The PDK used here is IHP SG13G2 with a modified .lib file: the timing, capacitance and power values were changed, while the .lef, .gds and wire RC files are unchanged. All results below are for the modified .lib, and differ from what the original PDK gives.

[config.mk]
export PLATFORM = ihp-sg13g2
export DESIGN_NAME = tick_timer
export DESIGN_NICKNAME = d
export VERILOG_FILES = /design/src/rtl/timer_pkg.sv /design/src/rtl/tick_prescaler.sv /design/src/rtl/tick_timer.sv
export SDC_FILE = /design/constraint.sdc
export NUM_CORES = 1
export LEC_CHECK = 0
export BUFFER_PORTS_ARGS = -buffer_cell sg13g2_buf_2
export CORE_MARGIN = 25
export CORE_UTILIZATION = 64
export CTS_CLUSTER_SIZE = 4
export DETAILED_ROUTE_END_ITERATION = 12
export LIB_FILES = /design/modified/sg13g2_stdcell_typ_1p20V_25C.lib
export PLACE_DENSITY = 0.94
export SLEW_MARGIN = 20
export SYNTH_ARGS = -nofsm -noshare
export SYNTH_HDL_FRONTEND = slang
export SYNTH_SLANG_ARGS = --single-unit
[constraint.sdc]
create_clock -name clk -period 3.85 [get_ports clk]
set_clock_uncertainty 0.2 [all_clocks]
set_input_delay 0.5775 -clock clk [delete_from_list [all_inputs] [get_ports clk]]
set_output_delay 0.5775 -clock clk [all_outputs]
set_load 0.1 [all_outputs]
[src/rtl/timer_pkg.sv]
// ============================================================================
//  Module      : timer_pkg
//  Description : Shared types and timebase constants for the tick timer.
//  Revision    : 1.0 - initial release
// ============================================================================
`default_nettype none

package timer_pkg;

  typedef enum logic {PERIODIC = 1'b0, ONESHOT = 1'b1} timer_mode_e;

  typedef enum logic {IDLE = 1'b0, RUN = 1'b1} timer_state_e;

  localparam int unsigned CLK_HZ     = 125_000_000;
  localparam int unsigned TICKS_10MS = CLK_HZ / 100;
  localparam int unsigned TICKS_1S   = CLK_HZ;

endpackage : timer_pkg

`default_nettype wire

[src/rtl/tick_prescaler.sv]
// ============================================================================
//  Module      : tick_prescaler
//  Description : Wrapping divide-by-(div+1) counter; step marks the last cycle
//                of each prescaler period while enabled.
//  Revision    : 1.0 - initial release
// ============================================================================
`default_nettype none

module tick_prescaler #(
  parameter int PRESC_WIDTH = 8
) (
  input  logic                   clk,
  input  logic                   rst,
  input  logic                   clr,
  input  logic                   en,
  input  logic [PRESC_WIDTH-1:0] div,
  output logic                   step
);

  logic [PRESC_WIDTH-1:0] presc_cnt;

  // step is combinational so the owning counter advances on the same edge
  // the prescaler wraps; with div = 0 it is high on every enabled cycle.
  assign step = en && (presc_cnt == div);

  // Prescaler counter: cleared on (re)start/stop, counts 0..div while enabled.
  always_ff @(posedge clk) begin
    if (rst || clr) begin
      presc_cnt <= '0;
    end else if (en) begin
      if (step) presc_cnt <= '0;
      else      presc_cnt <= presc_cnt + 1'b1;
    end
  end

endmodule : tick_prescaler

`default_nettype wire

[src/rtl/tick_timer.sv]
// ============================================================================
//  Module      : tick_timer
//  Description : Programmable periodic / one-shot timebase with prescaler,
//                start/stop control, latched settings and a one-cycle done
//                pulse at every period boundary.
//  Revision    : 1.0 - initial release
// ============================================================================
`default_nettype none

module tick_timer
  import timer_pkg::*;
#(
  parameter int WIDTH       = 32,
  parameter int PRESC_WIDTH = 8
) (
  input  logic                   clk,
  input  logic                   rst,
  input  logic                   start,
  input  logic                   stop,
  input  logic                   mode,
  input  logic [WIDTH-1:0]       count_lim,
  input  logic [PRESC_WIDTH-1:0] presc_div,
  output logic [WIDTH-1:0]       count,
  output logic                   done,
  output logic                   busy
);

  localparam logic [WIDTH-1:0] ONE = {{(WIDTH-1){1'b0}}, 1'b1};

  timer_state_e           state, state_n;
  timer_mode_e            mode_q;
  logic [WIDTH-1:0]       lim_q;
  logic [PRESC_WIDTH-1:0] div_q;
  logic [WIDTH-1:0]       count_n;
  logic                   done_n;
  logic                   latch;
  logic                   presc_clr;
  logic                   step;

  tick_prescaler #(
    .PRESC_WIDTH (PRESC_WIDTH)
  ) u_presc (
    .clk  (clk),
    .rst  (rst),
    .clr  (presc_clr),
    .en   (state == RUN),
    .div  (div_q),
    .step (step)
  );

  // Next-state logic: stop beats start, start beats counting, so an aborted
  // or restarted period never produces a done even on a boundary edge.
  always_comb begin
    state_n   = state;
    count_n   = count;
    done_n    = 1'b0;
    latch     = 1'b0;
    presc_clr = 1'b0;
    if (stop) begin
      if (state == RUN) begin
        state_n   = IDLE;
        count_n   = '0;
        presc_clr = 1'b1;
      end
    end else if (start && (count_lim != '0)) begin
      latch     = 1'b1;
      state_n   = RUN;
      count_n   = '0;
      presc_clr = 1'b1;
    end else if ((state == RUN) && step) begin
      if (count == lim_q - ONE) begin
        count_n = '0;
        done_n  = 1'b1;
        if (mode_q == ONESHOT) state_n = IDLE;
      end else begin
        count_n = count + ONE;
      end
    end
  end

  // State, count and registered outputs.
  always_ff @(posedge clk) begin
    if (rst) begin
      state <= IDLE;
      count <= '0;
      done  <= 1'b0;
      busy  <= 1'b0;
    end else begin
      state <= state_n;
      count <= count_n;
      done  <= done_n;
      busy  <= (state_n == RUN);
    end
  end

  // Settings are captured only by an accepted start and held until the next.
  always_ff @(posedge clk) begin
    if (rst) begin
      lim_q  <= '0;
      div_q  <= '0;
      mode_q <= PERIODIC;
    end else if (latch) begin
      lim_q  <= count_lim;
      div_q  <= presc_div;
      mode_q <= timer_mode_e'(mode);
    end
  end

endmodule : tick_timer

`default_nettype wire

[ihp-sg13g2_excerpts/config.mk]
# Excerpt of ihp-sg13g2/config.mk
# A value set with ?= is a default, which the design's own settings replace.
export DONT_USE_CELLS += \
sg13g2_lgcp_1 \
sg13g2_sighold \
sg13g2_slgcp_1 \
sg13g2_dfrbp_2
export CORE_MARGIN ?= 17.5
export PLACE_DENSITY ?= 0.65
export MIN_ROUTING_LAYER    ?= Metal2
export MAX_ROUTING_LAYER    ?= Metal5
[ihp-sg13g2_excerpts/tech.lef]
# Excerpt of ihp-sg13g2/lef/sg13g2_tech.lef
LAYER Metal2
  TYPE ROUTING ;
  DIRECTION VERTICAL ;
  PITCH 0.48 ;
  WIDTH 0.20 ;
END Metal2
LAYER Metal3
  TYPE ROUTING ;
  DIRECTION HORIZONTAL ;
  PITCH 0.42 ;
  WIDTH 0.20 ;
END Metal3
LAYER Metal4
  TYPE ROUTING ;
  DIRECTION VERTICAL ;
  PITCH 0.48 ;
  WIDTH 0.20 ;
END Metal4
LAYER Metal5
  TYPE ROUTING ;
  DIRECTION HORIZONTAL ;
  PITCH 0.42 ;
  WIDTH 0.20 ;
END Metal5
# Excerpt of ihp-sg13g2/lef/sg13g2_stdcell.lef
SITE CoreSite
  CLASS CORE ;
  SIZE 0.48 BY 3.78 ;
END CoreSite
[ihp-sg13g2_excerpts/setRC.tcl]
# Excerpt of ihp-sg13g2/setRC.tcl
# Resistance in kohm and capacitance in pF, per um of wire. Final timing uses extracted values instead.
set_layer_rc -layer Metal2 -resistance 2.53519E-03 -capacitance 1.69121E-04
set_layer_rc -layer Metal3 -resistance 1.54329E-03 -capacitance 1.82832E-04
set_layer_rc -layer Metal4 -resistance 6.31424E-04 -capacitance 1.66454E-04
set_layer_rc -layer Metal5 -resistance 6.84051E-04 -capacitance 8.57431E-05
set_wire_rc -signal -resistance 2.07259E-03 -capacitance 1.73072E-04
set_wire_rc -clock -resistance 2.48603E-03 -capacitance 1.44812E-04
[ihp-sg13g2_excerpts/modified/cells.lib]
/* Modified .lib (not the original IHP SG13G2 values) */
/* An excerpt, not the whole library; the values are the modified ones that the flow read. Cells:
   for some kinds of gate, the type with the most instances after synthesis. It also covers part of
   the worst setup path after layout. Delay tables are given for some arcs of that path, cut to the
   rows and columns near its slews and loads. Further tables are examples, with their first few
   index points only. Everything else is left out. */
/* /design/modified/sg13g2_stdcell_typ_1p20V_25C.lib (modified) */
library (sg13g2_stdcell_typ_1p20V_25C) {
  delay_model : table_lookup;
  capacitive_load_unit (1,pf);
  leakage_power_unit : "1pW";
  time_unit : "1ns";
  voltage_unit : "1V";
  input_threshold_pct_fall : 50;
  input_threshold_pct_rise : 50;
  nom_voltage : 1.2;
  output_threshold_pct_fall : 50;
  output_threshold_pct_rise : 50;
  slew_lower_threshold_pct_fall : 20;
  slew_lower_threshold_pct_rise : 20;
  slew_upper_threshold_pct_fall : 80;
  slew_upper_threshold_pct_rise : 80;
  power_lut_template (POWER_7x7ds1) {
    variable_1 : input_transition_time;
    variable_2 : total_output_net_capacitance;
  }
  lu_table_template (TIMING_DELAY_7x7ds1) {
    variable_1 : input_net_transition;
    variable_2 : total_output_net_capacitance;
  }
  power_lut_template (passive_POWER_7x1ds1) {
    variable_1 : input_transition_time;
  }
  cell (sg13g2_a21oi_1) {
    area : 9.072;
    cell_leakage_power : 133.938;
    pin (Y) {
      direction : "output";
      function : "!((A1*A2)+B1)";
      timing () {
        related_pin : "A1";
        timing_sense : negative_unate;
        timing_type : combinational;
        cell_fall (TIMING_DELAY_7x7ds1) {
          index_1 ("0.0966, 0.174, 0.3294, 0.6408");
          index_2 ("0.001, 0.0234");
          values ( \
            "0.0851044, 0.218596", \
            "0.107714, 0.264413", \
            "0.139035, 0.336972", \
            "0.182754, 0.445233" \
          );
        }
      }
    }
    pin (A1) {
      direction : "input";
      capacitance : 0.00229058;
    }
    pin (A2) {
      direction : "input";
      capacitance : 0.00231761;
    }
    pin (B1) {
      direction : "input";
      capacitance : 0.0021875;
    }
  }
  cell (sg13g2_and2_1) {
    area : 9.072;
    cell_leakage_power : 88.0704;
    pin (X) {
      direction : "output";
      function : "(A*B)";
      timing () {
        related_pin : "A";
        timing_sense : positive_unate;
        timing_type : combinational;
        cell_rise (TIMING_DELAY_7x7ds1) {
          index_1 ("0.0186, 0.0966");
          index_2 ("0.001, 0.0234");
          values ( \
            "0.0702754, 0.143187", \
            "0.104396, 0.17834" \
          );
        }
      }
    }
    pin (A) {
      direction : "input";
      capacitance : 0.00170352;
    }
    pin (B) {
      direction : "input";
      capacitance : 0.0016992;
    }
  }
  cell (sg13g2_buf_1) {
    area : 7.2576;
    cell_leakage_power : 132.38;
    pin (X) {
      direction : "output";
      function : "A";
      timing () {
        related_pin : "A";
        timing_sense : positive_unate;
        timing_type : combinational;
        cell_rise (TIMING_DELAY_7x7ds1) {
          index_1 ("0.0966, 0.174, 0.3294, 0.6408");
          index_2 ("0.0234, 0.039, 0.0648");
          values ( \
            "0.176089, 0.227592, 0.312334", \
            "0.201519, 0.252925, 0.337809", \
            "0.239191, 0.290499, 0.375", \
            "0.293829, 0.344698, 0.429092" \
          );
        }
      }
    }
    pin (A) {
      direction : "input";
      capacitance : 0.00183335;
    }
  }
  cell (sg13g2_dfrbpq_1) {
    area : 48.9888;
    cell_leakage_power : 336.941;
    pin (Q) {
      direction : "output";
      function : "IQ";
      timing () {
        related_pin : "CLK";
        timing_sense : non_unate;
        timing_type : rising_edge;
        cell_fall (TIMING_DELAY_7x7ds1) {
          index_1 ("0.0186, 0.0966");
          index_2 ("0.001, 0.0234, 0.039");
          values ( \
            "0.277713, 0.376412, 0.438716", \
            "0.345409, 0.444335, 0.506885" \
          );
        }
      }
    }
    pin (CLK) {
      direction : "input";
      capacitance : 0.0017726;
      internal_power () {
        rise_power (passive_POWER_7x1ds1) {
          index_1 ("0.0186, 0.0966, 0.174");
          values ( \
            "0.0100526, 0.00970106, 0.00972508" \
          );
        }
      }
    }
    pin (D) {
      direction : "input";
      capacitance : 0.000908557;
    }
    pin (RESET_B) {
      direction : "input";
      capacitance : 0.00325546;
    }
    ff (IQ,IQN) {
      clear : "RESET_B'";
      clocked_on : "CLK";
      next_state : "D";
    }
  }
  cell (sg13g2_inv_1) {
    area : 5.4432;
    cell_leakage_power : 43.4722;
    pin (Y) {
      direction : "output";
      function : "!(A)";
      timing () {
        related_pin : "A";
        timing_sense : negative_unate;
        timing_type : combinational;
        cell_rise (TIMING_DELAY_7x7ds1) {
          index_1 ("0.0186, 0.0966, 0.174");
          index_2 ("0.001, 0.0234");
          values ( \
            "0.0277623, 0.114611", \
            "0.0537751, 0.171962", \
            "0.0667701, 0.217391" \
          );
        }
      }
    }
    pin (A) {
      direction : "input";
      capacitance : 0.00189252;
    }
  }
  cell (sg13g2_mux2_1) {
    area : 18.144;
    cell_leakage_power : 305.46;
    pin (X) {
      direction : "output";
      function : "(!S*A0)+(S*A1)";
      timing () {
        related_pin : "A0";
        timing_sense : positive_unate;
        timing_type : combinational;
        cell_rise (TIMING_DELAY_7x7ds1) {
          index_1 ("0.174, 0.3294");
          index_2 ("0.001, 0.0234, 0.039");
          values ( \
            "0.222503, 0.337772, 0.409374", \
            "0.278461, 0.39603, 0.467228" \
          );
        }
      }
    }
    pin (A0) {
      direction : "input";
      capacitance : 0.00272494;
    }
    pin (A1) {
      direction : "input";
      capacitance : 0.00282692;
    }
    pin (S) {
      direction : "input";
      capacitance : 0.0049493;
    }
  }
  cell (sg13g2_nand2_1) {
    area : 7.2576;
    cell_leakage_power : 99.1196;
    pin (Y) {
      direction : "output";
      function : "!(A*B)";
      internal_power () {
        related_pin : "B";
        rise_power (POWER_7x7ds1) {
          index_1 ("0.0186, 0.0966");
          index_2 ("0.001, 0.0234, 0.039");
          values ( \
            "0.00318413, 0.00342496, 0.00338467", \
            "0.00293511, 0.00320275, 0.00321124" \
          );
        }
      }
    }
    pin (A) {
      direction : "input";
      capacitance : 0.00196243;
    }
    pin (B) {
      direction : "input";
      capacitance : 0.00202512;
    }
  }
  cell (sg13g2_nand4_1) {
    area : 10.8864;
    pin (Y) {
      direction : "output";
      function : "!(A*B*C*D)";
      timing () {
        related_pin : "C";
        timing_sense : negative_unate;
        timing_type : combinational;
        cell_fall (TIMING_DELAY_7x7ds1) {
          index_1 ("0.3294, 0.6408, 1.263");
          index_2 ("0.039, 0.0648");
          values ( \
            "0.497307, 0.706138", \
            "0.590182, 0.809516", \
            "0.74346, 0.988307" \
          );
        }
      }
    }
    pin (A) {
      direction : "input";
      capacitance : 0.0019523;
    }
    pin (B) {
      direction : "input";
      capacitance : 0.00204703;
    }
    pin (C) {
      direction : "input";
      capacitance : 0.00205977;
    }
    pin (D) {
      direction : "input";
      capacitance : 0.00203955;
    }
  }
  cell (sg13g2_nor2_1) {
    area : 7.2576;
    cell_leakage_power : 69.6557;
    pin (Y) {
      direction : "output";
      function : "!(A+B)";
    }
    pin (A) {
      direction : "input";
      capacitance : 0.00276702;
    }
    pin (B) {
      direction : "input";
      capacitance : 0.00265634;
    }
  }
  cell (sg13g2_nor4_2) {
    area : 21.7728;
    pin (Y) {
      direction : "output";
      function : "!(A+B+C+D)";
      timing () {
        related_pin : "B";
        timing_sense : negative_unate;
        timing_type : combinational;
        cell_rise (TIMING_DELAY_7x7ds1) {
          index_1 ("0.174, 0.3294, 0.6408, 1.263");
          index_2 ("0.001, 0.0468, 0.078");
          values ( \
            "0.172009, 0.497805, 0.712723", \
            "0.198401, 0.544512, 0.760586", \
            "0.230244, 0.627615, 0.853128", \
            "0.26635, 0.757451, 1.00892" \
          );
        }
      }
    }
    pin (A) {
      direction : "input";
      capacitance : 0.00524058;
    }
    pin (B) {
      direction : "input";
      capacitance : 0.00520262;
    }
    pin (C) {
      direction : "input";
      capacitance : 0.00516157;
    }
    pin (D) {
      direction : "input";
      capacitance : 0.00503591;
    }
  }
  cell (sg13g2_o21ai_1) {
    area : 9.072;
    cell_leakage_power : 100.046;
    pin (Y) {
      direction : "output";
      function : "!((A1+A2)*B1)";
      timing () {
        related_pin : "A1";
        timing_sense : negative_unate;
        timing_type : combinational;
        cell_rise (TIMING_DELAY_7x7ds1) {
          index_1 ("0.0186, 0.0966");
          index_2 ("0.001, 0.0234, 0.039");
          values ( \
            "0.0648363, 0.216918, 0.321054", \
            "0.0924879, 0.248351, 0.352762" \
          );
        }
      }
    }
    pin (A1) {
      direction : "input";
      capacitance : 0.00222522;
    }
    pin (A2) {
      direction : "input";
      capacitance : 0.0022048;
    }
    pin (B1) {
      direction : "input";
      capacitance : 0.00211836;
    }
  }
  cell (sg13g2_or3_1) {
    area : 12.7008;
    cell_leakage_power : 151.185;
    pin (X) {
      direction : "output";
      function : "(A+B+C)";
    }
    pin (A) {
      direction : "input";
      capacitance : 0.00243858;
    }
    pin (B) {
      direction : "input";
      capacitance : 0.00237597;
    }
    pin (C) {
      direction : "input";
      capacitance : 0.0022589;
    }
  }
  cell (sg13g2_or4_1) {
    area : 14.5152;
    pin (X) {
      direction : "output";
      function : "(A+B+C+D)";
      timing () {
        related_pin : "A";
        timing_sense : positive_unate;
        timing_type : combinational;
        cell_fall (TIMING_DELAY_7x7ds1) {
          index_1 ("0.0966, 0.174");
          index_2 ("0.001, 0.0234, 0.039");
          values ( \
            "0.233761, 0.329402, 0.375362", \
            "0.254539, 0.350868, 0.396441" \
          );
        }
      }
    }
    pin (A) {
      direction : "input";
      capacitance : 0.00243258;
    }
    pin (B) {
      direction : "input";
      capacitance : 0.00234732;
    }
    pin (C) {
      direction : "input";
      capacitance : 0.00231653;
    }
    pin (D) {
      direction : "input";
      capacitance : 0.00223935;
    }
  }
  cell (sg13g2_tiehi) {
    area : 7.2576;
    cell_leakage_power : 42.9689;
    pin (L_HI) {
      direction : "output";
      function : "1";
    }
  }
  cell (sg13g2_xnor2_1) {
    area : 14.5152;
    cell_leakage_power : 167.5;
    pin (Y) {
      direction : "output";
      function : "!(A^B)";
      timing () {
        related_pin : "A";
        timing_sense : non_unate;
        timing_type : combinational;
        cell_rise (TIMING_DELAY_7x7ds1) {
          index_1 ("0.0186, 0.0966");
          index_2 ("0.001, 0.0234, 0.039");
          values ( \
            "0.0902975, 0.309449, 0.458736", \
            "0.136017, 0.362848, 0.512739" \
          );
        }
      }
      internal_power () {
        related_pin : "B";
        rise_power (POWER_7x7ds1) {
          index_1 ("0.0186, 0.0966, 0.174");
          index_2 ("0.001, 0.0234, 0.039");
          values ( \
            "0.00739783, 0.00736709, 0.00719925", \
            "0.00708425, 0.00723086, 0.00719523", \
            "0.00708944, 0.00724383, 0.00719269" \
          );
        }
      }
    }
    pin (A) {
      direction : "input";
      capacitance : 0.00444121;
    }
    pin (B) {
      direction : "input";
      capacitance : 0.00401976;
    }
  }
}
Results with the modified .lib:
# Word-level counts from Yosys, hierarchy flattened

Index checks and enable logic that the tools add are counted.

Register bits after elaboration: 83

Add/subtract/negate cells: 3
Equal/unequal tests: 3
Mux-type cells: 15
Bitwise logic cells: 1
Reductions and logical operators: 13

Operators with widths:

| cell                  | number |
|---|---|
| $mux 32               | 5 |
| $add 32x1->32 const B | 1 |
| $eq 32x32->1          | 1 |
| $reduce_bool 32->1    | 1 |
| $sub 32x1->32 const B | 1 |
| $mux 1                | 9 |
| $add 8x1->8 const B   | 1 |
| $eq 8x8->1            | 1 |
| $mux 8                | 1 |
| $reduce_bool 2->1     | 3 |
| $reduce_or 4->1       | 1 |
| $logic_and 1x1->1     | 3 |
| $reduce_and 3->1      | 1 |
| $reduce_bool 3->1     | 1 |
| $ne 2x1->1 const B    | 1 |
| $reduce_and 2->1      | 1 |
| $reduce_or 2->1       | 1 |
| $logic_or 1x1->1      | 1 |
| $not 1->1             | 1 |

# Logic depth before layout (Yosys ltp)

Depth after elaboration: 6
Gate-level depth with buffers: 12
Depth with buffers taken out: 8

# Modules after synthesis

Synthesis repeated with hierarchy kept, for this count alone.

Cell total of the unflattened synthesis: 651
Area, all modules: 9959.2 um^2

By module, submodules not included:

| module         | times used | cells each | area an instance (um^2) | seq. area each (um^2) |
|---|---|---|---|---|
| tick_timer     | 1          | 603        | 9073.7                  | 3674.2 |
| tick_prescaler | 1          | 48         | 885.4                   | 391.9 |

# Worst setup path before layout

No wires, ideal clock.

Path kind: register to register
From: register count[11]
To: register count[12]
Data arrival time: 2.528 ns
Data required time: 3.401 ns
Path slack: 0.872 ns
Cell stages (with the launch flop): 11
Path through: dfrbpq_1 > xor2_1 > xnor2_1 > a221oi_1 > nand2b_1 > or4_1 > or4_1 > o21ai_1 > buf_8 > buf_16 > a21oi_2

Longest elaborated chain between the ends: 5
Elaborated cells between the ends (all ways): 6
Those cells by class: 1 x add/sub; 1 x eq/ne; 4 x mux

Ends and longest elaborated chain:

| element                                       | line                               | RTL |
|---|---|---|
| from (decl)                                   | tick_timer.sv:23                   | `output logic [WIDTH-1:0] count,` |
| from (signal assigned)                        | tick_timer.sv:90                   | `count <= count_n;` |
| $add 32x1->32 or $eq 32x32->1 (tied branches) | tick_timer.sv:76, tick_timer.sv:71 |  |
| $mux 32 (*)                                   | tick_timer.sv:71                   | `if (count == lim_q - ONE) begin` |
| $mux 32 (*)                                   | tick_timer.sv:70                   | `end else if ((state == RUN) && step) begin` |
| $mux 32 (*)                                   | tick_timer.sv:65                   | `end else if (start && (count_lim != '0)) begin` |
| $mux 32 (*)                                   | tick_timer.sv:59                   | `if (stop) begin` |

Mark *: on every way between the ends. The rest lies on a longest branch, timed or not. The select of a mux whose other input is x is not followed.
A chain may end at the register's enable or synchronous reset.

# Final worst setup path

From: register lim_q[9]
To: register count[25]

Longest elaborated chain between the ends: 6

Ends and longest elaborated chain:

| element                | line              | RTL |
|---|---|---|
| from (decl)            | tick_timer.sv:32  | `logic [WIDTH-1:0] lim_q;` |
| from (signal assigned) | tick_timer.sv:103 | `lim_q <= count_lim;` |
| $sub 32x1->32          | tick_timer.sv:71  |  |
| $eq 32x32->1           | tick_timer.sv:71  |  |
| $mux 32                | tick_timer.sv:71  |  |
| $mux 32                | tick_timer.sv:70  |  |
| $mux 32                | tick_timer.sv:65  |  |
| $mux 32                | tick_timer.sv:59  |  |

No other way between the ends. The select of a mux whose other input is x is not followed.

# Cells and area after synthesis, for the excerpt's cell types

Instances and area:

| library cell                  | number | area (um^2) |
|---|---|---|
| nand2_1                       | 102    | 740.3 |
| dfrbpq_1                      | 83     | 4066.1 |
| a21oi_1                       | 54     | 489.9 |
| xnor2_1                       | 42     | 609.6 |
| buf_1                         | 33     | 239.5 |
| nor2_1                        | 32     | 232.2 |
| inv_1                         | 28     | 152.4 |
| nand4_1                       | 19     | 206.8 |
| o21ai_1                       | 15     | 136.1 |
| and2_1                        | 9      | 81.6 |
| mux2_1                        | 8      | 145.2 |
| or3_1                         | 7      | 88.9 |
| nor4_2                        | 6      | 130.6 |
| or4_1                         | 5      | 72.6 |
| tiehi                         | 1      | 7.3 |
| types not in the excerpt (23) | 209    | 2661.6 |
| all cells                     | 653    | 10060.7 |

# Cell delays on the worst setup path of the routed design

Loads are pin plus wire capacitance. Wire resistance can move a delay away from a plain table lookup.

Path kind: register to register
Clock arrival at the launching flip-flop: 0.3716 ns

Arcs:

| library cell | pins   | transitions | input wire delay (ns) | input transition (ns) | load capacitance (pF) | arc delay (ns) |
|---|---|---|---|---|---|---|
| dfrbpq_1     | CLK->Q | rise->fall  | 0.0000                | 0.0395                | 0.0210                | 0.3838 |
| nor3_1       | B->Y   | fall->rise  | 0.0002                | 0.1296                | 0.0214                | 0.3384 |
| nand4_1      | C->Y   | rise->fall  | 0.0003                | 0.3452                | 0.0412                | 0.5194 |
| nor4_2       | B->Y   | fall->rise  | 0.0010                | 0.4874                | 0.0122                | 0.3053 |
| mux2_1       | A0->X  | rise->rise  | 0.0002                | 0.2274                | 0.0106                | 0.2915 |
| a221oi_1     | A1->Y  | rise->fall  | 0.0002                | 0.0986                | 0.0070                | 0.1448 |
| or4_1        | A->X   | fall->fall  | 0.0001                | 0.1192                | 0.0080                | 0.2698 |
| o21ai_1      | A1->Y  | fall->rise  | 0.0000                | 0.0622                | 0.0332                | 0.2999 |
| buf_1        | A->X   | rise->rise  | 0.0007                | 0.3389                | 0.0259                | 0.2489 |
| buf_1        | A->X   | rise->rise  | 0.0003                | 0.1339                | 0.0381                | 0.2363 |
| a21oi_1      | A1->Y  | rise->fall  | 0.0006                | 0.1896                | 0.0033                | 0.1276 |

Data arrival time: 3.5408 ns
Data required time: 3.7826 ns
Path slack: 0.2418 ns

Results with the modified .lib:
==> impl_metrics.prom <==
# TYPE chip_impl_metric gauge
chip_impl_metric{name="r2r_slack",unit="ns"} 0.24
chip_impl_metric{name="critical_path_peak_fanout",unit=""} 7
chip_impl_metric{name="worst_ir_drop_vdd",unit="V"} 0.00203
chip_impl_info{name="crit-reg2reg-capture",value="count[25]"} 1
chip_impl_info{name="critical_path_capture_point_type",value="register"} 1
chip_impl_metric{name="hold_violations_final",unit=""} 0
chip_impl_metric{name="dp_hpwl",unit="um"} 17100
chip_impl_metric{name="setup_total_negative_slack",unit="ns"} 0
chip_impl_metric{name="post_synth_instance_area",unit="um^2"} 10100
chip_impl_metric{name="synth.avg_cell_area",unit="um^2"} 15.4
chip_impl_metric{name="floorplan.initialDensity",unit=""} 0.666
chip_impl_metric{name="worstPathRequired",unit="ns"} 3.78
chip_impl_metric{name="viasPerCell",unit=""} 6.36
chip_impl_metric{name="place.port_buffers",unit=""} 78
chip_impl_metric{name="gr-usage-metal3",unit=""} 0.133
chip_impl_info{name="run_status",value="finished with violations"} 1
chip_impl_metric{name="core-area",unit="um^2"} 15100
chip_impl_metric{name="path_clk_slew",unit="ns"} 0.04
chip_impl_metric{name="ctsResizeCount",unit=""} 0
chip_impl_info{name="class_of_the_tightest_hold_or_removal_check",value="input port to register"} 1
chip_impl_info{name="synthTopCellsByArea",value="sg13g2_dfrbpq_1 (40%), sg13g2_nand2_1 (7.4%), sg13g2_xnor2_1 (6.1%)"} 1
chip_impl_metric{name="drcViolationCount",unit=""} 0
chip_impl_metric{name="fin_ws",unit="ns"} 0.242
chip_impl_metric{name="ys_seq_elements",unit=""} 83
chip_impl_metric{name="synth_top_area_frac",unit=""} 0.404
chip_impl_metric{name="drv_slew",unit=""} 0
chip_impl_info{name="final_cell_mix",value="sg13g2_nand2_1 (102), sg13g2_dfrbpq_1 (83), sg13g2_tiehi (83)"} 1
chip_impl_metric{name="power.static_leakage",unit="nW"} 245
chip_impl_metric{name="cap_violations",unit=""} 0
chip_impl_metric{name="ys_warn_count",unit=""} 1
chip_impl_info{name="cts_root_buf",value="sg13g2_buf_4"} 1
chip_impl_info{name="synthDominantAreaCellType",value="sg13g2_dfrbpq_1"} 1
chip_impl_metric{name="h-tree-depth",unit=""} 4
chip_impl_metric{name="cts-root-to-sink-buffers",unit=""} 2
chip_impl_info{name="rsz_0062_raised_after_global_routing",value="false"} 1
chip_impl_metric{name="period_share",unit=""} 0.937
chip_impl_metric{name="post_drt_wl_per_cell",unit="um"} 26.3
chip_impl_metric{name="post-cts-setup-buffer-count",unit=""} 0
chip_impl_info{name="path_class",value="register to register"} 1
chip_impl_metric{name="wl_metal3",unit="um"} 8660
chip_impl_metric{name="via_count",unit=""} 5246
chip_impl_metric{name="largest_net_degree_at_the_start_of_global_routing",unit=""} 17
chip_impl_metric{name="detail_route.first_pass.iterations",unit=""} 4
chip_impl_metric{name="grt_overflow_total",unit=""} 0
chip_impl_info{name="tritoncts_clock_tree",value="built"} 1
chip_impl_metric{name="worst-slew-pin-transition",unit="ns"} 0.531
chip_impl_metric{name="number_of_antenna_violations_at_the_first_check_in_global_routing",unit=""} 0
chip_impl_metric{name="fin_hold_ws",unit="ns"} 0.195
chip_impl_metric{name="post_route_cells_drive_above_1_share",unit=""} 0.167
chip_impl_metric{name="netlist-cell-type-count",unit=""} 38
chip_impl_metric{name="use_metal2",unit=""} 0.254
chip_impl_metric{name="global_route_wire_length_before_repair",unit="um"} 33900
chip_impl_metric{name="clkLatencyLatePin",unit="ns"} 0.37
chip_impl_metric{name="rr_worst_depth",unit=""} 10
chip_impl_metric{name="worst-endpoint-arrival",unit="ns"} 3.54
chip_impl_metric{name="areaGrowthSynthToFinish",unit="%"} 13.3
chip_impl_info{name="start_kind",value="register"} 1
chip_impl_metric{name="antenna_cells",unit=""} 0
chip_impl_metric{name="tritoncts_num_sinks",unit=""} 83
chip_impl_metric{name="fmax",unit="MHz"} 277
chip_impl_info{name="layout.cells.most_common",value="sg13g2_nand2_1"} 1
chip_impl_metric{name="metal4WireLength",unit="um"} 1840
chip_impl_metric{name="grt.total_usage",unit=""} 0.0952
chip_impl_info{name="worst_r2r_startpoint",value="lim_q[9]"} 1
chip_impl_metric{name="filler_cells_inserted",unit=""} 650
chip_impl_info{name="violations_in_the_final_reports",value="max-fanout violations"} 1
chip_impl_metric{name="final-setup-viol-count",unit=""} 0
chip_impl_metric{name="die_height",unit="um"} 175
chip_impl_metric{name="first_global_vias",unit=""} 5101
chip_impl_metric{name="cts_hold_repair.buffers",unit=""} 0
chip_impl_metric{name="placement_rows",unit=""} 32
chip_impl_metric{name="final_net_count",unit=""} 859
chip_impl_metric{name="worst_hold_path.num_cells",unit=""} 2
chip_impl_metric{name="drt_wl_total",unit="um"} 21700
chip_impl_metric{name="globalplace.congestion",unit=""} 0.567
chip_impl_metric{name="io_pins",unit=""} 79
chip_impl_metric{name="well_tap_count",unit=""} 0
chip_impl_info{name="top_usage_layer",value="Metal2"} 1
chip_impl_metric{name="grt.metal4_usage",unit=""} 0.00780
chip_impl_metric{name="number_of_max_fanout_violations_in_the_final_report",unit=""} 1
chip_impl_metric{name="post_synth_inst_count",unit=""} 653
chip_impl_metric{name="die_w",unit="um"} 175
chip_impl_metric{name="detail_route.wirelength.metal2",unit="um"} 11200
chip_impl_metric{name="pre_cts_ws",unit="ns"} 0.443
chip_impl_metric{name="cts-buffers-inserted",unit=""} 17
chip_impl_metric{name="initialDrtViolationCount",unit=""} 434
chip_impl_info{name="hold_path_end",value="state"} 1
chip_impl_metric{name="final_period_minus_worst_setup_slack",unit="ns"} 3.61
chip_impl_metric{name="die-area",unit="um^2"} 30800
chip_impl_metric{name="remaining_antenna_violation_count_after_routing",unit=""} 0
chip_impl_metric{name="slew-limit-headroom",unit=""} 0.788
chip_impl_metric{name="seq_area_frac_synth",unit=""} 0.404
chip_impl_metric{name="cellPowerDensity",unit="nW/um^2"} 160
chip_impl_info{name="min_from",value="stop"} 1
## sequential cells by signal, indices dropped and copies added, names as in the netlist
register,cells
count,32
div_q,8
done,1
lim_q,32
mode_q,1
state,1
u_presc.presc_cnt,8
## metal layers
| metal | part of all wire | vias up |
|---|---|---|
| Metal1 | - | 2570 |
| Metal4 | 0.085 | 5 |
| Metal3 | 0.40 | 299 |
| Metal2 | 0.52 | 2372 |
| Metal5 | 0.0015 | - |
## stage by stage
stage	instance area, um^2	power (mW)	std cells	utilization
3_5_place_dp	10900	1.30	795	0.724
5_1_grt	11400	1.88	825	0.755
2_1_floorplan	10700	1.26	735	-
4_1_cts	11400	1.82	825	0.755
6_report	11400	1.82	825	0.755
3_3_place_gp	10900	1.29	795	0.724
## worst max path at each step
stage                          from         to  slack (ns)  cells past startpoint
after floorplan           count[11]  count[12]        0.87                     10
after global placement     lim_q[8]  count[31]        0.67                     10
after detailed placement   lim_q[9]  count[25]        0.44                     10
after CTS                  lim_q[9]  count[25]        0.31                     10
after global routing       lim_q[9]  count[25]        0.05                     10
final                      lim_q[9]  count[25]        0.24                     10
## worst max-delay path, cell delays in order, from the launching register on
cell	delay (ns)
sg13g2_dfrbpq_1	0.38
sg13g2_nor3_1	0.34
sg13g2_nand4_1	0.52
sg13g2_nor4_2	0.31
sg13g2_mux2_1	0.29
sg13g2_a221oi_1	0.14
sg13g2_or4_1	0.27
sg13g2_o21ai_1	0.30
sg13g2_buf_1	0.25
sg13g2_buf_1	0.24
sg13g2_a21oi_1	0.13
## where the power goes
group | internal [mW] | switching (mW)
logic | 0.0947 | 0.104
registers | 1.08 | 0.0144
clock network | 0.331 | 0.197
## area by class of cell
class                      instances  area [um^2]  share of cell area
multi-input combinational        488         5150               0.452
tie                               83          602              0.0528
clock inverter                    13         70.8             0.00621
sequential                        83         4070               0.357
inverter                          29          160              0.0140
timing repair buffer             112          956              0.0839
clock buffer                      17          392              0.0344
## cells in the mapped netlist
library cell,n
sg13g2_nand2_1,102
sg13g2_dfrbpq_1,83
sg13g2_a21oi_1,54
sg13g2_xnor2_1,42
sg13g2_buf_1,33
sg13g2_nor2_1,32
sg13g2_a21oi_2,29
sg13g2_nor3_1,29
sg13g2_inv_1,28
sg13g2_nor4_1,26
sg13g2_xor2_1,25
sg13g2_nand3_1,19
sg13g2_nand4_1,19
sg13g2_o21ai_1,15
sg13g2_nor2b_1,13
sg13g2_and2_1,9
sg13g2_mux2_1,8
sg13g2_nand3b_1,7
sg13g2_or3_1,7
sg13g2_and3_1,6
sg13g2_and4_1,6
sg13g2_buf_4,6
sg13g2_buf_8,6
sg13g2_nor4_2,6
sg13g2_or2_1,6
sg13g2_a21o_1,5
sg13g2_a221oi_1,5
sg13g2_or4_1,5
sg13g2_buf_16,4
sg13g2_nand2b_1,4
sg13g2_a22oi_1,3
sg13g2_buf_2,3
sg13g2_nand2_2,2
sg13g2_nor3_2,2
sg13g2_inv_2,1
sg13g2_or3_2,1
sg13g2_or4_2,1
sg13g2_tiehi,1
## logic make-up (layout without fill, tap and decap cells)
kind of cell	Yosys count	after routing	synth area share
other	1	83	0.000721
muxes	8	8	0.0144
and+or+nand+nor	302	302	0.280
DFF	83	83	0.404
buffers and inverters	81	171	0.0831
xor gates and xnor gates	67	67	0.0967
AOI/OAI and AO/OA	111	111	0.121
Power figures use the tool's default switching activity.
